**src/rtl/ether_pkg.sv**
```systemverilog
// Shared types and constants for the RMII receive path.
package ether_pkg;

  typedef logic [1:0] dibit_t;

  typedef enum logic [2:0] {
    RESYNC   = 3'd0,
    IDLE     = 3'd1,
    PREAMBLE = 3'd2,
    DATA     = 3'd3,
    DROP     = 3'd4
  } ether_rx_state;

  localparam dibit_t PREAMBLE_DIBIT = 2'b01;
  localparam dibit_t SFD_DIBIT      = 2'b11;

  // 1528 bytes, four dibits per byte
  localparam int unsigned DEFAULT_MAX_DIBITS = 6112;

endpackage

```
**src/rtl/ether_rx_if.sv**
```systemverilog
// RMII receive pins plus the payload stream and frame status pulses.
interface ether_rx_if;
  import ether_pkg::*;

  logic   crsdv;
  dibit_t rxd;
  logic   axiov;
  dibit_t axiod;
  logic   frame_done;
  logic   frame_err;

  // master: PHY side driving the wire and consuming the stream
  modport master (
    output crsdv, rxd,
    input  axiov, axiod, frame_done, frame_err
  );

  modport slave (
    input  crsdv, rxd,
    output axiov, axiod, frame_done, frame_err
  );

endinterface

```
**src/rtl/ether_rx.sv**
```systemverilog
// RMII receive front end: strips preamble/SFD and streams payload dibits
// with a fixed one-cycle latency, flagging clean or aborted frame ends.
module ether_rx
  import ether_pkg::*;
#(
  parameter int unsigned MIN_PREAMBLE = 8,
  parameter int unsigned MAX_DIBITS   = DEFAULT_MAX_DIBITS
) (
  input  logic       clk,
  input  logic       rst,
  ether_rx_if.slave  rx
);

  localparam int unsigned PRE_W = $clog2(MIN_PREAMBLE + 2);
  localparam int unsigned CNT_W = $clog2(MAX_DIBITS + 1);

  localparam logic [PRE_W-1:0] PRE_SAT = PRE_W'(MIN_PREAMBLE);
  localparam logic [CNT_W-1:0] CNT_MAX = CNT_W'(MAX_DIBITS);

  ether_rx_state state_q, state_d;

  logic [PRE_W-1:0] pre_cnt_q, pre_cnt_d;
  logic [CNT_W-1:0] pay_cnt_q, pay_cnt_d;
  logic             axiov_q, axiov_d;
  dibit_t           axiod_q, axiod_d;
  logic             done_q, done_d;
  logic             err_q, err_d;

  logic is_pre;
  logic is_sfd;
  logic pre_ok;
  logic pay_full;
  logic pay_clean;

  assign is_pre    = (rx.rxd == PREAMBLE_DIBIT);
  assign is_sfd    = (rx.rxd == SFD_DIBIT);
  assign pre_ok    = (pre_cnt_q >= PRE_SAT);
  assign pay_full  = (pay_cnt_q == CNT_MAX);
  // a well-formed frame carries whole bytes and at least one of them
  assign pay_clean = (pay_cnt_q != '0) && (pay_cnt_q[1:0] == 2'b00);

  // State register
  always_ff @(posedge clk) begin
    if (rst) begin
      state_q <= RESYNC;
    end else begin
      state_q <= state_d;
    end
  end

  // Next-state logic
  always_comb begin
    state_d = state_q;
    unique case (state_q)
      RESYNC: begin
        if (!rx.crsdv) state_d = IDLE;
      end
      IDLE: begin
        if (rx.crsdv) state_d = is_pre ? PREAMBLE : DROP;
      end
      PREAMBLE: begin
        if (!rx.crsdv) begin
          state_d = IDLE;
        end else if (is_pre) begin
          state_d = PREAMBLE;
        end else if (is_sfd && pre_ok) begin
          state_d = DATA;
        end else begin
          state_d = DROP;
        end
      end
      DATA: begin
        if (!rx.crsdv) begin
          state_d = IDLE;
        end else if (pay_full) begin
          state_d = DROP;
        end
      end
      DROP: begin
        if (!rx.crsdv) state_d = IDLE;
      end
      default: state_d = RESYNC;
    endcase
  end

  // Output and counter next values
  always_comb begin
    pre_cnt_d = pre_cnt_q;
    pay_cnt_d = pay_cnt_q;
    axiov_d   = 1'b0;
    axiod_d   = 2'b00;
    done_d    = 1'b0;
    err_d     = 1'b0;
    unique case (state_q)
      IDLE: begin
        if (rx.crsdv && is_pre) pre_cnt_d = PRE_W'(1);
      end
      PREAMBLE: begin
        if (rx.crsdv) begin
          if (is_pre && !pre_ok) begin
            pre_cnt_d = pre_cnt_q + PRE_W'(1);
          end
          if (is_sfd && pre_ok) begin
            pay_cnt_d = '0;
          end
        end
      end
      DATA: begin
        if (rx.crsdv) begin
          if (pay_full) begin
            err_d = 1'b1;
          end else begin
            axiov_d   = 1'b1;
            axiod_d   = rx.rxd;
            pay_cnt_d = pay_cnt_q + CNT_W'(1);
          end
        end else begin
          done_d = pay_clean;
          err_d  = !pay_clean;
        end
      end
      default: begin
        pre_cnt_d = pre_cnt_q;
      end
    endcase
  end

  // Output and counter registers
  always_ff @(posedge clk) begin
    if (rst) begin
      pre_cnt_q <= '0;
      pay_cnt_q <= '0;
      axiov_q   <= 1'b0;
      axiod_q   <= 2'b00;
      done_q    <= 1'b0;
      err_q     <= 1'b0;
    end else begin
      pre_cnt_q <= pre_cnt_d;
      pay_cnt_q <= pay_cnt_d;
      axiov_q   <= axiov_d;
      axiod_q   <= axiod_d;
      done_q    <= done_d;
      err_q     <= err_d;
    end
  end

  assign rx.axiov      = axiov_q;
  assign rx.axiod      = axiod_q;
  assign rx.frame_done = done_q;
  assign rx.frame_err  = err_q;

endmodule

```
**src/flat_wrapper.sv**
```systemverilog
// flat-port wrapper written by rule: the top's interface ports become plain ports
module ether_rx_flat import ether_pkg::*;
#(
  parameter int unsigned MIN_PREAMBLE = 8,
  parameter int unsigned MAX_DIBITS   = DEFAULT_MAX_DIBITS
)
  (clk, rst, rx_crsdv, rx_rxd, rx_axiov, rx_axiod, rx_frame_done, rx_frame_err);
  ether_rx_if rx_i ();
  input  logic clk;
  input  logic rst;
  input wire logic [$bits(rx_i.crsdv)-1:0] rx_crsdv;
  input wire logic [$bits(rx_i.rxd)-1:0] rx_rxd;
  output wire logic [$bits(rx_i.axiov)-1:0] rx_axiov;
  output wire logic [$bits(rx_i.axiod)-1:0] rx_axiod;
  output wire logic [$bits(rx_i.frame_done)-1:0] rx_frame_done;
  output wire logic [$bits(rx_i.frame_err)-1:0] rx_frame_err;
  assign rx_i.crsdv = rx_crsdv;
  assign rx_i.rxd = rx_rxd;
  assign rx_axiov = rx_i.axiov;
  assign rx_axiod = rx_i.axiod;
  assign rx_frame_done = rx_i.frame_done;
  assign rx_frame_err = rx_i.frame_err;
  ether_rx #(.MIN_PREAMBLE(MIN_PREAMBLE), .MAX_DIBITS(MAX_DIBITS)) u_core (.clk(clk), .rst(rst), .rx(rx_i));
endmodule
```
**config.mk**
```make
export PLATFORM = asap7
export DESIGN_NAME = ether_rx_flat
export DESIGN_NICKNAME = d
export VERILOG_FILES = /design/src/rtl/ether_pkg.sv /design/src/rtl/ether_rx_if.sv /design/src/rtl/ether_rx.sv /design/src/flat_wrapper.sv
export SDC_FILE = /design/constraint.sdc
export NUM_CORES = 1
export LEC_CHECK = 0
export BUFFER_PORTS_ARGS = -buffer_cell BUFx4_ASAP7_75t_R
export CORE_MARGIN = 1
export CORE_UTILIZATION = 60
export CORNER = BC
export DETAILED_ROUTE_END_ITERATION = 6
export PLACE_DENSITY_LB_ADDON = 0.1
export SYNTH_ARGS = -nofsm -noshare
export SYNTH_HDL_FRONTEND = slang
export SYNTH_SLANG_ARGS = --single-unit
```
**constraint.sdc**
```tcl
# times in ps, capacitances in fF
create_clock -name clk -period 300 [get_ports clk]
set_clock_uncertainty 20 [all_clocks]
set_input_delay 90 -clock clk [delete_from_list [all_inputs] [get_ports clk]]
set_output_delay 90 -clock clk [all_outputs]
set_load 1 [all_outputs]
```
==> flow_summary.toml, run 1 <==
[finish]
fin_util_pct = 70.6
drive_gt1_share_pct = 25.0
final_area_sq_um = 23.5
area_delta_synth_final_pct = 10.8
final_nets = 190
final_cell_mix = "INVx1, DFFHQNx1, AND3x1, NOR2x1, OR3x1"
layout_commonest_cell = "INVx1"
diodes = 0

[synth]
netlist_instances = 177
ys_async_sr_fraction_pct = 0
synth-simple-area-share_pct = 33.8
synth_fa_ha_area_share_pct = 0
synth_top_flop_cell = "DFFHQNx1"
synth-seq-cells = 25
synth-compound-area-share_pct = 23.4
netlist_area_sq_um = 21.3
synth-xor-area-share_pct = 0
syn_avg_cell_area_sq_um = 0.120
yosys_warnings = 1
synth_nets = 182
synth_cell_types = 31
ys_seq_area_share_pct = 34.3
synth_comb_area_leader = "simple AND/OR/NAND/NOR gates"

[timing]
tightest_slew_ps = 73.3
fin_ws_ps = 68.0
slew_viol_final = 0
fmax_mhz = 4310
hold_violations = 0
relSlewSlack_pct = 77.1
setup-violations-final = 0
rsz0062_at_grt = "false"
fin_crit_sh_pct = 77.3
fin_crit_ps = 232
fin_tns_setup_ps = 0

[clock_tree]
clk_path_buf_depth = 2
clk_latency_ps = 38
hold_buffers = 0
h-tree-depth = 1
ctsRootBufferMaster = "BUFx2"
cts_tree = "done"
cts_buffers = 3
clk_pin_slew_ps = 34
numClockSinks = 25
post_cts_resize_count = 0
cts_setup_buffers = 0

[grt]
grt_pass1_vias = 1495
grt_max_degree = 16
grt_use_total_pct = 8.20
grt_pass1_wl_um = 654
grt-ovfl-total = 0

[power]
ir_drop_mv = 6.27
p_leak_nw = 14.6
power_per_cell_area_nw_per_um2 = 10800

[worst_setup_path]
worstPathArrival_ps = 238
cp_max_fo = 12
crit_type = "flip-flop to flip-flop"
end_kind = "flip-flop"
startpoint_type = "flip-flop"
critPathRequiredTime_ps = 306

[floorplanning]
initial_utilization_pct = 63.7
ios = 10
core_area_sq_um = 33.4
die_w_um = 7.95
die_h_um = 7.95
die_area_sq_um = 63.2
num_rows = 21

[drt]
final_antenna_net_count = 0
drcViolationCount = 0
drt_iter0_drc = 60
num_vias = 1631
vias_per_cell = 7.22
wire_per_inst_um = 1.70
dr.pass1.iters = 3
drt-total-wl_um = 384

[outcome]
status = "complete, no violations"

[run]
drv_cap = 0

[place]
gp_congestion = 0.527
dp_hpwl_um = 286
numPortBuffers = 9
dpl-instance-area_sq_um = 22.9
pre_cts_slack_ps = 39.4

[worst_hold_path]
min_path_type = "flip-flop to flip-flop"
## kinds of logic (layout without fill, tap and decap cells)
kind of cell | after synthesis | in the layout
buf+inv | 34 | 41
flops | 25 | 25
simple gates | 75 | 75
compound gates | 43 | 43
## metal layers
metal | global-route usage [%] | vias to the layer above | wire [um]
M7 | 0 | - | 0
M6 | 0 | 0 | 0
M5 | 2.27 | 0 | 8
M4 | 1.64 | 10 | 39
M3 | 16.8 | 106 | 195
M2 | 19.1 | 872 | 141
M1 | - | 643 | -
## state kept, by name (all words and copies together), names as in the netlist
signal and count:
u_core.state_q 3, u_core.pay_cnt_q 13, u_core.rx.axiov 1, u_core.rx.axiod 2
u_core.rx.frame_err 1, u_core.pre_cnt_q 4, u_core.rx.frame_done 1
## synth_stat cells, drive strengths merged, types with 2 or more instances
master   n  area (sq um)
AND4     4         0.408
OR4      4         0.423
NAND2    8         0.700
OR5      4         0.467
INV     27          1.21
AO21    11         0.977
AND3    16          1.52
AND5     3         0.525
DFFHQN  25          7.29
NOR2    13          1.14
OR2      3         0.262
OR3     11         0.962
OA21     6         0.612
BUF      7         0.598
OA211    7         0.816
AND2     9         0.787
AOI221   2         0.408
AO221    2         0.292
AOI21    2         0.233
AO32     3         0.350
OAI21    7         0.816
## cell type report
type / instances / area [sq um]
Fill cell: 185 / 9.83
Multi-Input combinational cell: 118 / 12.2
Clock buffer: 4 / 0.656
Sequential cell: 25 / 7.29
Timing Repair Buffer: 10 / 1.01
Inverter: 27 / 1.21
Tap cell: 42 / 1.22
## path summary, 6_finish.rpt
kind                               startpoint                                end  slack [ps]  depth (start not counted)
max reg2reg    u_core.state_q[0]$_SDFFE_PP0P_  u_core.pay_cnt_q[10]$_SDFFE_PP0P_          68                          5
min reg2reg  u_core.pay_cnt_q[5]$_SDFFE_PP0P_   u_core.pay_cnt_q[5]$_SDFFE_PP0P_          26                          1
min          u_core.pay_cnt_q[5]$_SDFFE_PP0P_   u_core.pay_cnt_q[5]$_SDFFE_PP0P_          26                          1
max            u_core.state_q[0]$_SDFFE_PP0P_  u_core.pay_cnt_q[10]$_SDFFE_PP0P_          68                          5
## stage by stage
| step | power [mW] | cells | hold WS (ps) |
|---|---|---|---|
| after global routing | 0.260 | 226 | 29.5 |
| after global placement | 0.159 | 222 | 24.0 |
| after detailed placement | 0.159 | 222 | 24.1 |
| after floorplan | 0.157 | 177 | 21.4 |
| after CTS | 0.255 | 226 | 26.2 |
| final | 0.254 | 226 | 26.4 |
## power by group
part | internal [mW] | total, mW | switching, mW
Sequential | 0.127 | 0.132 | 0.00470
Clock | 0.0582 | 0.0994 | 0.0412
Combinational | 0.0114 | 0.0224 | 0.0110
## critical path, stage by stage, from the launching register on
cell and delay [ps]:
DFFHQNx1 70, NOR2x1 24, AND2x2 29, AND3x4 28, OR5x1 35, AOI221x1 13
Note: power is estimated with default switching activity, not from simulation.
==> run 2: changes to the inputs <==
- clock period: 300 -> 230 ps (I/O delays scaled with it)
==> run 2 against run 1 <==
Clock power shrank 28%. Fmax grew 6.3%. Count of clock-buffer cells in the layout is the same. First-iteration DRC count shrank 53%. Wire length grew 4.7%. Combinational power grew 63%. Die area is the same. Sequential share of layout area shrank 1.2 points. Cell area grew 4.0%. Register-to-register slack lost 56 ps. Hold slack lost 3.1 ps. Sequential power grew 28%. Critical path type unchanged.
==> flow_summary.toml, run 2 (synthesis results as in run 1) <==
[grt]
grt_use_total_pct = 8.57
grt_pass1_wl_um = 677
grt_pass1_vias = 1504
grt-ovfl-total = 0
grt_max_degree = 15

[timing]
fin_crit_ps = 218
relSlewSlack_pct = 83.3
fin_tns_setup_ps = 0
tightest_slew_ps = 53.4
setup-violations-final = 0
fin_crit_sh_pct = 94.9
fmax_mhz = 4580
hold_violations = 0
slew_viol_final = 0
rsz0062_at_grt = "false"

[place]
gp_congestion = 0.507
dpl-instance-area_sq_um = 24.2
numPortBuffers = 9
dp_hpwl_um = 314

[power]
p_leak_nw = 16.1
power_per_cell_area_nw_per_um2 = 11300
total_power_mw = 0.277
ir_drop_mv = 8.71

[worst_setup_path]
crit_type = "flip-flop to flip-flop"
timing.rr.start = "u_core.pay_cnt_q[5]$_SDFFE_PP0P_"
critPathRequiredTime_ps = 236
worstPathArrival_ps = 224
r2r-end = "u_core.pay_cnt_q[10]$_SDFFE_PP0P_"
startpoint_type = "flip-flop"
end_kind = "flip-flop"
cp_max_fo = 7
reg2reg_depth = 4
ff2ff_setup_slack_ps = 12

[floorplanning]
ios = 10
initial_utilization_pct = 63.7
die_h_um = 7.95
die_area_sq_um = 63.2
core_area_sq_um = 33.4
die_w_um = 7.95
num_rows = 21

[clock_tree]
clk_path_buf_depth = 2
post_cts_resize_count = 0
clk_pin_slew_ps = 29
clk_latency_ps = 36
cts_setup_buffers = 0
ctsRootBufferMaster = "BUFx2"
hold_buffers = 0
cts_tree = "done"
h-tree-depth = 1
cts_buffers = 3
numClockSinks = 25

[drt]
wire_per_inst_um = 1.68
num_vias = 1677
dr.pass1.iters = 3
final_antenna_net_count = 0
vias_per_cell = 6.99
drt_iter0_drc = 28
drcViolationCount = 0
drt-total-wl_um = 402

[finish]
diodes = 0
final_area_sq_um = 24.5
drive_gt1_share_pct = 30.8
reg_top3 = "u_core.pay_cnt_q: 13 flops, u_core.pre_cnt_q: 4 flops, u_core.state_q: 3 flops"
largest_reg_flops = 13
regMostFlops = "u_core.pay_cnt_q"
final_cell_mix = "INVx1, DFFHQNx1, AND3x1, BUFx3, NOR2x1"
final_nets = 204
num-fill-cells = 168
area_delta_synth_final_pct = 15.2

[worst_hold_path]
hold_path_end = "u_core.state_q[0]$_SDFFE_PP0P_"
hold_start = "rst"
hold_depth = 2
min_path_type = "input port to flip-flop"

[run]
drv_cap = 0

[outcome]
status = "complete, no violations"
run 2: cell count changes in the layout (fill, tap and decap cells not counted):
cell and delta:
INVx1 -1, BUFx3 +13, INVx2 +1, BUFx24 -1
BUFx2 +1, BUFx6f +1
run 2: layout make-up:
cell class	instances	area, sq um	share of cell area, %
Sequential cell	25	7.29	29.8
Multi-Input combinational cell	118	12.2	49.7
Timing Repair Buffer	24	2.29	9.35
Clock buffer	4	0.292	1.19
Inverter	27	1.22	5.00
Tap cell	42	1.22	5.00
run 2: power breakdown:
part	internal [mW]	switching (mW)
clock network	0.0234	0.0482
logic	0.0179	0.0186
registers	0.166	0.00261
run 2: layer usage:
metal / wire length, um / GRT usage [%] / share of wire (%) / vias up
M2: 147 / 19.3 / 37 / 884
M5: 4 / 1.06 / 1.0 / 0
M7: 0 / 0 / 0 / -
M1: - / - / - / 671
M6: 0 / 0 / 0 / 0
M3: 209 / 18.5 / 52 / 114
M4: 40 / 2.46 / 10 / 8
run 2: how the worst max path moves through the flow:
stage	startpoint	endpoint	slack, ps	cells past startpoint
5_1_grt	u_core.pay_cnt_q[5]$_SDFFE_PP0P_	u_core.pay_cnt_q[10]$_SDFFE_PP0P_	9	4
3_5_place_dp	rx_crsdv	u_core.pay_cnt_q[4]$_SDFFE_PP0P_	0.6	7
2_1_floorplan	rx_crsdv	u_core.pay_cnt_q[4]$_SDFFE_PP0P_	0.4	7
4_1_cts	u_core.pay_cnt_q[5]$_SDFFE_PP0P_	u_core.pay_cnt_q[10]$_SDFFE_PP0P_	13	4
3_3_place_gp	rx_crsdv	u_core.pay_cnt_q[4]$_SDFFE_PP0P_	4	7
6_report	u_core.pay_cnt_q[5]$_SDFFE_PP0P_	u_core.pay_cnt_q[10]$_SDFFE_PP0P_	12	4
run 2: worst max-delay path: stages (launching register included):
cell and delay (ps):
DFFHQNx1 51, OR4x1 35, OR5x1 51, OR5x1 39, AOI221x1 11
run 2: per-stage QoR:
stage,hold WS (ps),setup WS (ps),std cells,util (%)
after CTS,23.2,13.0,240,73.4
final,23.3,11.7,240,73.4
after global routing,23.6,8.83,240,73.4
after floorplan,21.4,0.437,177,-
after detailed placement,25.9,0.565,236,72.5
after global placement,24.6,4.37,236,72.5
